<file path="src/rtl/ahb_arbiter.sv">
// ---------------------------------------------------------------------------
// ahb_arbiter
//
// Three-master AHB bus arbiter: round-robin grant with master 0 as the default
// master, a beat limit that forces re-arbitration during long bursts, and
// locked sequences that hold the grant until the owner releases the lock.
//
// State table
//   state      | meaning
//   -----------+------------------------------------------------------------
//   ST_ARB     | no transfer in progress; grant re-evaluated round-robin
//   ST_BURST   | owner is running an unlocked burst; beats are counted
//   ST_LOCKED  | owner is running a locked sequence; grant is pinned
//
// Ports
//   HCLK       in   bus clock, rising-edge active
//   HRESETn    in   asynchronous active-low reset
//   HBUSREQ    in   [2:0] bus requests (0 RISC, 1 DMA, 2 test master)
//   HLOCK      in   [2:0] locked-transfer requests, same bit order
//   HTRANS     in   [1:0] transfer type of the current address-phase owner
//   HREADY     in   transfer done; every state update is gated by it
//   HGRANT     out  [2:0] one-hot grant, registered
//   HMASTER    out  [1:0] index of the address-phase owner, registered
//   HMASTLOCK  out  current address phase is locked, registered
//
// Parameter
//   MAX_BEATS  beats one master may hold the grant in an unlocked burst
//              before it is forced back into arbitration (4..255)
// ---------------------------------------------------------------------------
module ahb_arbiter #(
    parameter int MAX_BEATS = 16
) (
    input  logic       HCLK,
    input  logic       HRESETn,
    input  logic [2:0] HBUSREQ,
    input  logic [2:0] HLOCK,
    input  logic [1:0] HTRANS,
    input  logic       HREADY,
    output logic [2:0] HGRANT,
    output logic [1:0] HMASTER,
    output logic       HMASTLOCK
);

    localparam logic [1:0] ST_ARB    = 2'd0;
    localparam logic [1:0] ST_BURST  = 2'd1;
    localparam logic [1:0] ST_LOCKED = 2'd2;

    localparam logic [1:0] TR_IDLE   = 2'b00;
    localparam logic [1:0] TR_NONSEQ = 2'b10;
    localparam logic [1:0] TR_SEQ    = 2'b11;

    localparam logic [7:0] BEAT_MAX  = 8'(MAX_BEATS);

    logic [1:0] state_q,    state_d;
    logic [2:0] grant_q,    grant_d;
    logic [1:0] master_q,   master_d;
    logic       mastlock_q, mastlock_d;
    logic [7:0] beat_q,     beat_d;

    logic [1:0] grant_idx;
    logic       owner_lock;
    logic       owner_req;
    logic       xfer_active;
    logic [7:0] beat_inc;
    logic [7:0] beat_next;
    logic [2:0] rr_grant;
    logic [2:0] owner_grant;

    // Index of a one-hot grant vector. Anything that is not 010/100 maps to
    // master 0 so HMASTER can never carry the unused encoding 11.
    function automatic logic [1:0] onehot_to_idx(input logic [2:0] oh);
        logic [1:0] idx;
        case (oh)
            3'b010:  idx = 2'd1;
            3'b100:  idx = 2'd2;
            default: idx = 2'd0;
        endcase
        return idx;
    endfunction

    function automatic logic [2:0] idx_to_onehot(input logic [1:0] idx);
        logic [2:0] oh;
        case (idx)
            2'd1:    oh = 3'b010;
            2'd2:    oh = 3'b100;
            default: oh = 3'b001;
        endcase
        return oh;
    endfunction

    // Round-robin pick starting at the master after `from`, wrapping 2->0.
    // `from` itself is checked last, so a master that just finished is only
    // re-granted when nobody else wants the bus. No requests -> master 0.
    function automatic logic [2:0] rr_pick(input logic [1:0] from,
                                           input logic [2:0] req);
        logic [2:0] pick;
        case (from)
            2'd0: begin
                if      (req[1]) pick = 3'b010;
                else if (req[2]) pick = 3'b100;
                else             pick = 3'b001;
            end
            2'd1: begin
                if      (req[2]) pick = 3'b100;
                else if (req[0]) pick = 3'b001;
                else if (req[1]) pick = 3'b010;
                else             pick = 3'b001;
            end
            default: begin
                if      (req[0]) pick = 3'b001;
                else if (req[1]) pick = 3'b010;
                else if (req[2]) pick = 3'b100;
                else             pick = 3'b001;
            end
        endcase
        return pick;
    endfunction

    // The owner is the address-phase master (HMASTER); HTRANS belongs to it.
    assign grant_idx   = onehot_to_idx(grant_q);
    assign owner_lock  = HLOCK[master_q];
    assign owner_req   = HBUSREQ[master_q];
    assign xfer_active = (HTRANS == TR_NONSEQ) || (HTRANS == TR_SEQ);
    assign beat_inc    = (beat_q >= BEAT_MAX) ? BEAT_MAX : beat_q + 8'd1;
    assign beat_next   = xfer_active ? beat_inc : beat_q;
    assign rr_grant    = rr_pick(master_q, HBUSREQ);
    assign owner_grant = idx_to_onehot(master_q);

    always_comb begin
        state_d    = state_q;
        grant_d    = grant_q;
        master_d   = master_q;
        mastlock_d = mastlock_q;
        beat_d     = beat_q;

        if (HREADY) begin
            // Ownership follows the grant one HREADY cycle later.
            master_d   = grant_idx;
            mastlock_d = HLOCK[grant_idx];

            case (state_q)
                ST_ARB: begin
                    if (HTRANS == TR_NONSEQ) begin
                        // Keep the grant with the master that just started,
                        // even if the idle rotation had already moved on.
                        state_d = owner_lock ? ST_LOCKED : ST_BURST;
                        grant_d = owner_grant;
                        beat_d  = 8'd1;
                    end else begin
                        grant_d = rr_grant;
                        beat_d  = 8'd0;
                    end
                end

                ST_BURST: begin
                    beat_d = beat_next;
                    // A lock request outranks the beat limit.
                    if (owner_lock && (HTRANS != TR_IDLE)) begin
                        state_d = ST_LOCKED;
                    end else if ((HTRANS == TR_IDLE) || !owner_req ||
                                 (beat_next == BEAT_MAX)) begin
                        state_d = ST_ARB;
                        grant_d = rr_grant;
                    end
                end

                ST_LOCKED: begin
                    beat_d = beat_next;
                    if (!owner_lock &&
                        ((HTRANS == TR_IDLE) || (HTRANS == TR_NONSEQ))) begin
                        state_d = ST_ARB;
                        grant_d = rr_grant;
                    end
                end

                default: begin
                    state_d = ST_ARB;
                    grant_d = 3'b001;
                    beat_d  = 8'd0;
                end
            endcase
        end
    end

    always_ff @(posedge HCLK or negedge HRESETn) begin
        if (!HRESETn) begin
            state_q    <= ST_ARB;
            grant_q    <= 3'b001;
            master_q   <= 2'd0;
            mastlock_q <= 1'b0;
            beat_q     <= 8'd0;
        end else begin
            state_q    <= state_d;
            grant_q    <= grant_d;
            master_q   <= master_d;
            mastlock_q <= mastlock_d;
            beat_q     <= beat_d;
        end
    end

    assign HGRANT    = grant_q;
    assign HMASTER   = master_q;
    assign HMASTLOCK = mastlock_q;

endmodule

</file>
<file path="config.mk">
export PLATFORM = asap7
export DESIGN_NAME = ahb_arbiter
export DESIGN_NICKNAME = d
export VERILOG_FILES = /design/src/rtl/ahb_arbiter.sv
export SDC_FILE = /design/constraint.sdc
export NUM_CORES = 1
export LEC_CHECK = 0
export BUFFER_PORTS_ARGS = -buffer_cell BUFx2_ASAP7_75t_R
export CAP_MARGIN = 0
export CORE_AREA = 1 1 6.8 8.2
export CORNER = TC
export DETAILED_ROUTE_END_ITERATION = 16
export DIE_AREA = 0 0 7.8 9.2
export PLACE_DENSITY = 0.75
export SYNTH_ARGS = -nofsm -noshare
export SYNTH_HDL_FRONTEND = slang
export SYNTH_SLANG_ARGS = --single-unit
</file>
<file path="constraint.sdc">
# times in ps, capacitances in fF
create_clock -name HCLK -period 240 [get_ports HCLK]
set_input_delay 60 -clock HCLK [delete_from_list [all_inputs] [get_ports HCLK]]
set_output_delay 60 -clock HCLK [all_outputs]
set_load 2 [all_outputs]
</file>
==> results.cfg, run 1 <==
[run_status]
outcome = complete, but fails checks
violations = negative setup slack

[cells_and_area]
area_growth_pct = 42.9
postLayoutCoreUtil_pct = 62.1
num_antenna_cells = 0
multi_input_area_um2 = 10.0
layout.nets = 221
regArea_um2 = 6.07
num-fill-cells = 215
drive_above_1_share_pct = 46.4

[logic_synthesis]
synth_area_per_cell_um2 = 0.128
syn_inst = 136
ys_warn_count = 1
synth_top_area_share_pct = 34.7
synth.area.top_cells = DFFASRHQNx1 (35%), AO21x1 (8.5%), OA21x2 (4.7%)
synth_cell_types = 34
ys_ff_latch = 16
synth_area_um2 = 17.5
synth.most_common_cell = AO21x1
synthFlopType = DFFASRHQNx1
yosysSeqAreaShare_pct = 34.7
synth_common_cells = AO21x1 (17), DFFASRHQNx1 (16), INVx1 (16)
synthArstFlopShare_pct = 100
synth_top_area_cell = DFFASRHQNx1

[drt]
firstDrtPassIters = 2
routed_via_density = 6.15
wl_per_cell_um = 1.49
wl_um = 390
vias = 1604
drtIter0Drc = 25
drc = 0
ant_nets = 0

[critical_path]
reg2regPathDepth = 7
regToRegEndpoint = state_q[0]
crit_end = state_q[0]
regToRegSetupSlack_ps = -27
start_kind = flop
endpoint_kind = flop
r2r-start = HMASTER[0]
startpoint = HMASTER[0]
critPathMaxFanout = 5
path_class = flop to flop
worst_ep_arrival_time_ps = 294
required_ps = 267

[timing]
finalHoldViolCount = 0
slew_viol_final = 0
fin_ws_ps = -26.5
fin_skew_ps = 3.48
period_minus_slack_ps = 267
period_share_pct = 111
setup_viol = 10
fmaxAchievable_ghz = 3.75
rsz0062_at_grt = yes
tightest_slew_ps = 72.1
slew_headroom_pct = 77.5

[pwr]
p_leak_nw = 20.9
ir_worst_vdd_mv = 8.73
power.total_w = 0.000517
p_int_w = 0.000321
p_seq_share_pct = 21.1
switching_share_pct = 38.0
p_per_area_nw_per_um2 = 20700
power.switching_w = 0.000197
clkPwrFrac_pct = 10.0
comb_power_share_pct = 68.9

[grt]
grt_max_degree = 17
overflow = 0
grt_pass1_wl_um = 638
grt_pass1_vias = 1514
grtUsageTotal_pct = 6.80

[clock_tree]
htreeDepth = 1
cts.path.max_buffers = 2
cts_tree = done
clock_sinks = 16
cts-root-buf = BUFx2
clk_pin_slew_worst_paths_ps = 29
clock_latency_ps = 44
cts-buffers-inserted = 3

[hold_path]
min_path_type = primary input to asynchronous set/reset pin

[die]
dieArea_um2 = 71.8
die_w_um = 7.80
core-area_um2 = 40.2
fp.dieH_um = 9.20
io_pins = 17
start_util_pct = 43.5
num_rows = 26

[placed_design]
dp_slack_ps = -33.4
port_buffers = 16
gp_congestion = 0.507
hpwl_um = 309

[flow_run]
timing.max_cap.violations = 0
## area by class of cell
type	instances	area share, %
well taps	52	6.07
clock buffers	4	1.58
repair buffers	60	21.8
flip-flops and latches	16	24.3
multi-input cells	95	40.1
tie cells	16	2.80
inverters	18	3.33
## sequential cells by signal, indices dropped and copies added (netlist names)
register   count
beat_q         8
HGRANT         3
HMASTER        2
state_q        2
HMASTLOCK      1
## kinds of logic after synthesis
kind of cell,count (synthesis),synth area share (%)
simple gates,43,22.5
buf+inv,24,8.18
xor+xnor,2,1.84
other cells,1,0.250
flops,16,34.7
compound gates,50,32.5
## power by group through the flow
stage	Combinational [W]	Clock [W]	Sequential, W
after floorplan	0.000218	0	0.000111
after global placement	0.000304	0	0.000111
after detailed placement	0.000308	0	0.000111
after CTS	0.000344	0.0000523	0.000110
after global routing	0.000369	0.0000546	0.000110
final	0.000356	0.0000517	0.000109
## routing by layer
layer | vias to the layer above | wire length (um) | GRT usage, %
M6 | 0 | 0 | 0
M4 | 18 | 25 | 1.01
M2 | 870 | 131 | 14.0
M3 | 98 | 219 | 15.3
M1 | 618 | - | -
M7 | - | 0 | 0
M5 | 0 | 13 | 2.42
## cell usage in the layout, fill, tap and decap left out
| cell type | netlist | final |
|---|---|---|
| AO211x2 | 1 | 1 |
| AO32x1 | 2 | 2 |
| AO221x1 | 1 | 1 |
| OA22x2 | 1 | 1 |
| AOI21x1 | 5 | 5 |
| TIEHIx1 | 1 | 16 |
| AND4x1 | 7 | 7 |
| XOR2x2 | 1 | 1 |
| OAI21x1 | 2 | 2 |
| INVx2 | 2 | 3 |
| AO21x2 | 2 | 2 |
| OR2x2 | 3 | 3 |
| AND2x2 | 5 | 4 |
| OR3x1 | 6 | 6 |
| OR5x1 | 1 | 1 |
| XNOR2x2 | 1 | 1 |
| OA31x2 | 1 | 1 |
| AND3x2 | 0 | 1 |
| AO33x2 | 1 | 1 |
| NOR2x1 | 7 | 7 |
| AO221x2 | 1 | 1 |
| AOI211x1 | 1 | 1 |
| INVx1 | 16 | 15 |
| OA211x2 | 4 | 4 |
| BUFx3 | 0 | 39 |
| AO21x1 | 17 | 17 |
| DFFASRHQNx1 | 16 | 16 |
| AND3x1 | 5 | 4 |
| NAND2x1 | 6 | 6 |
| OR4x1 | 3 | 3 |
| OAI22x1 | 2 | 2 |
| BUFx6f | 0 | 7 |
| BUFx2 | 2 | 17 |
| BUFx8 | 0 | 1 |
| OA21x2 | 8 | 8 |
| AND2x4 | 0 | 1 |
| AO22x1 | 1 | 1 |
## through the flow
step / area [um^2] / setup TNS, ps / cells / hold WS, ps
6_report: 25.0 / -174 / 261 / 18.3
5_1_grt: 25.0 / -239 / 261 / 17.5
4_1_cts: 24.7 / -154 / 259 / 17.8
3_5_place_dp: 23.4 / -177 / 248 / 70.2
3_3_place_gp: 23.4 / -147 / 248 / 69.7
2_1_floorplan: 18.3 / -78.4 / 151 / 33.3
## worst max-delay path, cell delays in order, from the launching register on
cell	delay [ps]
DFFASRHQNx1	70
BUFx3	28
NAND2x1	9
OA211x2	35
OR4x1	37
AOI21x1	27
AO21x1	24
AO21x1	19
## worst min path at each step
stage,endpoint,depth (start not counted)
6_report,beat_q[6],1
5_1_grt,beat_q[2],1
4_1_cts,beat_q[1],1
3_5_place_dp,HMASTLOCK,2
3_3_place_gp,HMASTLOCK,2
2_1_floorplan,HGRANT[0],0
## repair_timing
| item | in CTS | in global routing |
|---|---|---|
| setup buffers | 7 | 2 |
| endpoints found under the setup margin | 9 | 11 |
| pin swaps | 6 | 4 |
| hold buffers | 0 | 0 |
| resized for setup | 7 | 1 |
No activity file was read; power rests on OpenSTA's default activity.
==> run 2, diff against run 1 <==
--- a/config.mk
+++ b/config.mk
@@ -12,6 +12,7 @@
 export DETAILED_ROUTE_END_ITERATION = 16
 export DIE_AREA = 0 0 7.8 9.2
 export PLACE_DENSITY = 0.75
+export SLEW_MARGIN = 10
 export SYNTH_ARGS = -nofsm -noshare
 export SYNTH_HDL_FRONTEND = slang
 export SYNTH_SLANG_ARGS = --single-unit
==> constraint.sdc (replaced) <==
# times in ps, capacitances in fF
create_clock -name HCLK -period 234 [get_ports HCLK]
set_input_delay 58.5 -clock HCLK [delete_from_list [all_inputs] [get_ports HCLK]]
set_output_delay 58.5 -clock HCLK [all_outputs]
set_load 2 [all_outputs]
==> run 2 against run 1 <==
The run still ends with negative setup slack unresolved. Hold slack worse by 2.5 ps. Worst setup slack worse by 9.7 ps. Final cell count is 2.3% lower. Flip-flop and latch count stayed put. Critical path depth stayed put. Die area stayed put. Sequential share of layout area is 0.54 points higher. Clock power is 4.1% higher. Largest power group unchanged.
==> results.cfg, run 2 (synthesis results as in run 1) <==
[timing]
fmaxAchievable_ghz = 3.70
tightest_slew_ps = 73.7
fin_ws_ps = -36.2
finalHoldViolCount = 0
fin_tns_setup_ps = -217
slew_viol_final = 0
rsz0062_at_grt = yes
period_share_pct = 115
slew_headroom_pct = 77.0
fin_skew_ps = 3.88
period_minus_slack_ps = 270
setup_viol = 10

[pwr]
ir_worst_vdd_mv = 10.3
p_per_area_nw_per_um2 = 20900
power.total_w = 0.000510
p_leak_nw = 19.9

[cells_and_area]
final_common_cell = BUFx3
num_antenna_cells = 0
top_register = beat_q
layout.nets = 215
drive_above_1_share_pct = 44.3
final_cell_area_um2 = 24.4
postLayoutCoreUtil_pct = 60.8
num-fill-cells = 219
multi_input_area_um2 = 9.99
regArea_um2 = 6.07
largest_reg_flops = 8
area_growth_pct = 39.8
layout_common_cells = BUFx3 (33), AO21x1 (17), BUFx2 (17)

[placed_design]
port_buffers = 16
gp_congestion = 0.532
hpwl_um = 308
dp_slack_ps = -44.5
dpl-instance-area_um2 = 23.3

[drt]
m2Wirelength_um = 124
drtIter0Drc = 27
ant_nets = 0
drc = 0
m4_length_um = 30
wl_um = 380
wl_m3_um = 211
wl_per_cell_um = 1.49
firstDrtPassIters = 2
vias = 1559
routed_via_density = 6.11

[clock_tree]
htreeDepth = 1
cts-root-buf = BUFx2
clock_sinks = 16
clk_pin_slew_worst_paths_ps = 28
cts_tree = done
cts.path.max_buffers = 2
clock_latency_ps = 44
cts-buffers-inserted = 3
cts.hold.buffers_added = 0

[run_status]
outcome = complete, but fails checks
violations = negative setup slack

[grt]
grt_pass1_wl_um = 641
grt_max_degree = 17
grtUsageTotal_pct = 6.79
overflow = 0
grt_pass1_vias = 1542

[critical_path]
critPathMaxFanout = 7
required_ps = 265
worst_ep_arrival_time_ps = 301
start_kind = flop
path_class = flop to flop
endpoint_kind = flop

[die]
io_pins = 17
num_rows = 26
fp.dieH_um = 9.20
dieArea_um2 = 71.8
core-area_um2 = 40.2
die_w_um = 7.80
start_util_pct = 43.5

[flow_run]
timing.max_cap.violations = 0

[hold_path]
min_path_type = primary input to asynchronous set/reset pin
run 2: worst max-delay path: stages, from the launching register on:
cell         delay, ps
DFFASRHQNx1         71
BUFx3               30
NAND2x1              9
OA211x2             35
OR4x1               38
AOI21x1             27
OR3x1               24
OA21x2              22
run 2: report_power, final:
part           switching (W)  leakage (nW)  internal (W)  total (W)
combinational       0.000155          17.0      0.000191   0.000346
sequential         0.0000171          2.46     0.0000927   0.000110
clock              0.0000263         0.443     0.0000275  0.0000538
total               0.000198          19.9      0.000312   0.000510
run 2: cell type report:
class	count	share of cell area, %
Sequential cell	16	24.8
Timing Repair Buffer	54	20.2
Multi-Input combinational cell	95	40.9
Inverter	18	3.40
Tap cell	52	6.21
Clock buffer	4	1.61
Tie cell	16	2.87
run 2: worst paths after layout:
kind / from / endpoint / slack [ps] / depth (start not counted)
min in group HCLK: HREADY / beat_q[3] / 54 / 3
hold / removal: HRESETn / HMASTER[0] / 16 / 1
hold reg to reg: HMASTLOCK / HMASTLOCK / 69 / 2
setup reg to reg: HMASTER[0] / HGRANT[1] / -36 / 7
setup / recovery: HMASTER[0] / HGRANT[1] / -36 / 7
max in group asynchronous: HRESETn / HGRANT[0] / 174 / 1
run 2: stage by stage:
step,instances,hold slack (ps)
finish,255,15.9
global route,255,13.8
CTS,253,16.6
detailed placement,246,69.9
global placement,246,69.1
floorplan,151,31.8
run 2: routing by layer:
layer / share of wire (%) / GRT usage (%) / vias up
M7: 0 / 0 / -
M6: 0 / 0 / 0
M5: 3.4 / 2.02 / 0
M4: 7.9 / 1.66 / 18
M3: 56 / 15.4 / 75
M2: 33 / 13.5 / 860
M1: - / - / 606
run 2: repair_timing:
action                     CTS  global route
gates resized for setup      6             2
setup endpoints to repair   10            11
pin swaps                   10             7
setup buffers                3             3
==> run 3, diff against run 2 <==
--- a/config.mk
+++ b/config.mk
@@ -11,7 +11,7 @@
 export CORNER = TC
 export DETAILED_ROUTE_END_ITERATION = 16
 export DIE_AREA = 0 0 7.8 9.2
-export PLACE_DENSITY = 0.75
+export PLACE_DENSITY = 0.72
 export SLEW_MARGIN = 10
 export SYNTH_ARGS = -nofsm -noshare
 export SYNTH_HDL_FRONTEND = slang
==> run 3 against run 2 <==
The flow still finishes with violations (negative setup slack). Via count about the same. Clock skew up 0.24 ps. Clock power up 2%. Combinational power about the same. Critical path type unchanged. Critical endpoint is now HGRANT[0]. Largest cell class unchanged.
==> results.cfg, run 3 (synthesis results as in run 1) <==
[run_status]
outcome = complete, but fails checks
violations = negative setup slack

[pwr]
p_int_w = 0.000311
clkPwrFrac_pct = 10.7
p_seq_share_pct = 21.6
switching_share_pct = 38.9
ir_worst_vdd_mv = 9.26
comb_power_share_pct = 67.6
p_per_area_nw_per_um2 = 20800
power.switching_w = 0.000198
p_leak_nw = 19.9

[placed_design]
hpwl_um = 304
dp.cells = 248
dp_slack_ps = -45.9
port_buffers = 16
gp_congestion = 0.503

[timing]
period_minus_slack_ps = 264
period_share_pct = 113
slew_viol_final = 0
setup_viol = 9
fmaxAchievable_ghz = 3.78
fin_tns_setup_ps = -183
fin_skew_ps = 4.12
slew_headroom_pct = 76.8
rsz0062_at_grt = yes
finalHoldViolCount = 0
fin_ws_ps = -30.3
tightest_slew_ps = 74.2
hold_slack_ps = 15.4

[cells_and_area]
layout.nets = 218
top_register = beat_q
area_growth_pct = 40.1
num-fill-cells = 215
drive_above_1_share_pct = 45.6
final_common_cell = BUFx3
multi_input_area_um2 = 9.99
postLayoutCoreUtil_pct = 60.9
largest_reg_flops = 8
fin_cells = 258
num_antenna_cells = 0
layout_common_cells = BUFx3 (40), AO21x1 (17), BUFx2 (17)
regArea_um2 = 6.07

[drt]
firstDrtPassIters = 2
drc = 0
routed_via_density = 6.04
wl_um = 385
wl_per_cell_um = 1.49
drtIter0Drc = 14
vias = 1558
ant_nets = 0

[critical_path]
reg2regPathDepth = 7
start_kind = flop
path_buf_inv = 2
regToRegEndpoint = HGRANT[0]
path_cells = BUFx3 -> INVx2 -> AO21x2 -> AO21x2 -> AO221x2 -> OR3x1 -> OAI22x1
endpoint_kind = flop
crit_top_cell = AO21x2
worst_ep_arrival_time_ps = 293
critPathMaxFanout = 4
path_class = flop to flop
crit_path_max_incr_delay_ps = 70
cpLargestDelayFamily = compound AO/OA/AOI/OAI gates
r2r-start = HMASTER[0]
required_ps = 263
cpMaxStageDelayCell = DFFASRHQNx1
regToRegSetupSlack_ps = -30

[grt]
overflow = 0
grt.busiest_layer = M3
grtUsagem4_pct = 1.54
use_m2_pct = 13.5
grt_use_m3_pct = 15.0
grtUsageTotal_pct = 6.68
grt_pass1_wl_um = 627
grt_pass1_vias = 1482
grt_max_degree = 17

[die]
die_w_um = 7.80
io_pins = 17
dieArea_um2 = 71.8
start_util_pct = 43.5
core-area_um2 = 40.2
fp.dieH_um = 9.20
num_rows = 26

[hold_path]
min_path_type = primary input to asynchronous set/reset pin

[clock_tree]
clk_pin_slew_worst_paths_ps = 31
cts-buffers-inserted = 3
cts.hold.buffers_added = 0
htreeDepth = 1
clock_sinks = 16
clock_latency_ps = 45
cts_tree = done
cts.path.max_buffers = 2
cts-root-buf = BUFx2

[flow_run]
timing.max_cap.violations = 0
run 3: power groups by stage:
stage	sequential, W	combinational, W	clock [W]
finish	0.000110	0.000344	0.0000547
global route	0.000112	0.000357	0.0000575
floorplan	0.000114	0.000223	0
CTS	0.000111	0.000335	0.0000547
global placement	0.000113	0.000308	0
detailed placement	0.000113	0.000314	0
run 3: cell type report:
type	instances	area share, %
flip-flops and latches	16	24.8
multi-input cells	95	40.8
inverters	18	3.46
well taps	52	6.20
repair buffers	57	20.3
tie cells	16	2.86
clock buffers	4	1.61
run 3: what timing repair did:
item / in CTS / in global routing
endpoints found under the setup margin: 10 / 10
setup buffers: 4 / 2
pin swaps: 7 / 6
resized for setup: 5 / 1
run 3: metrics by stage:
step,area (um^2),power [W]
after floorplan,18.3,0.000337
after global placement,23.3,0.000421
after detailed placement,23.3,0.000428
after CTS,24.2,0.000500
after global routing,24.5,0.000526
final,24.5,0.000509
run 3: worst max path at each step:
stage                     slack [ps]  cells after the start    endpoint       start
after global routing             -38                      7   HGRANT[0]  HMASTER[0]
final                            -30                      7   HGRANT[0]  HMASTER[0]
after floorplan                  -37                      7   HGRANT[0]  HMASTER[0]
after global placement           -41                      7   HGRANT[0]  HMASTER[0]
after CTS                        -30                      7  state_q[0]  HMASTER[0]
after detailed placement         -46                      7   HGRANT[0]  HMASTER[0]
run 3: layer usage:
layer  wire, um  up-vias  share of wire (%)
M7            0        -                  0
M6            0        0                  0
M5           11        0                2.9
M4           27       17                7.0
M3          213       80                 55
M2          133      849                 35
M1            -      612                  -
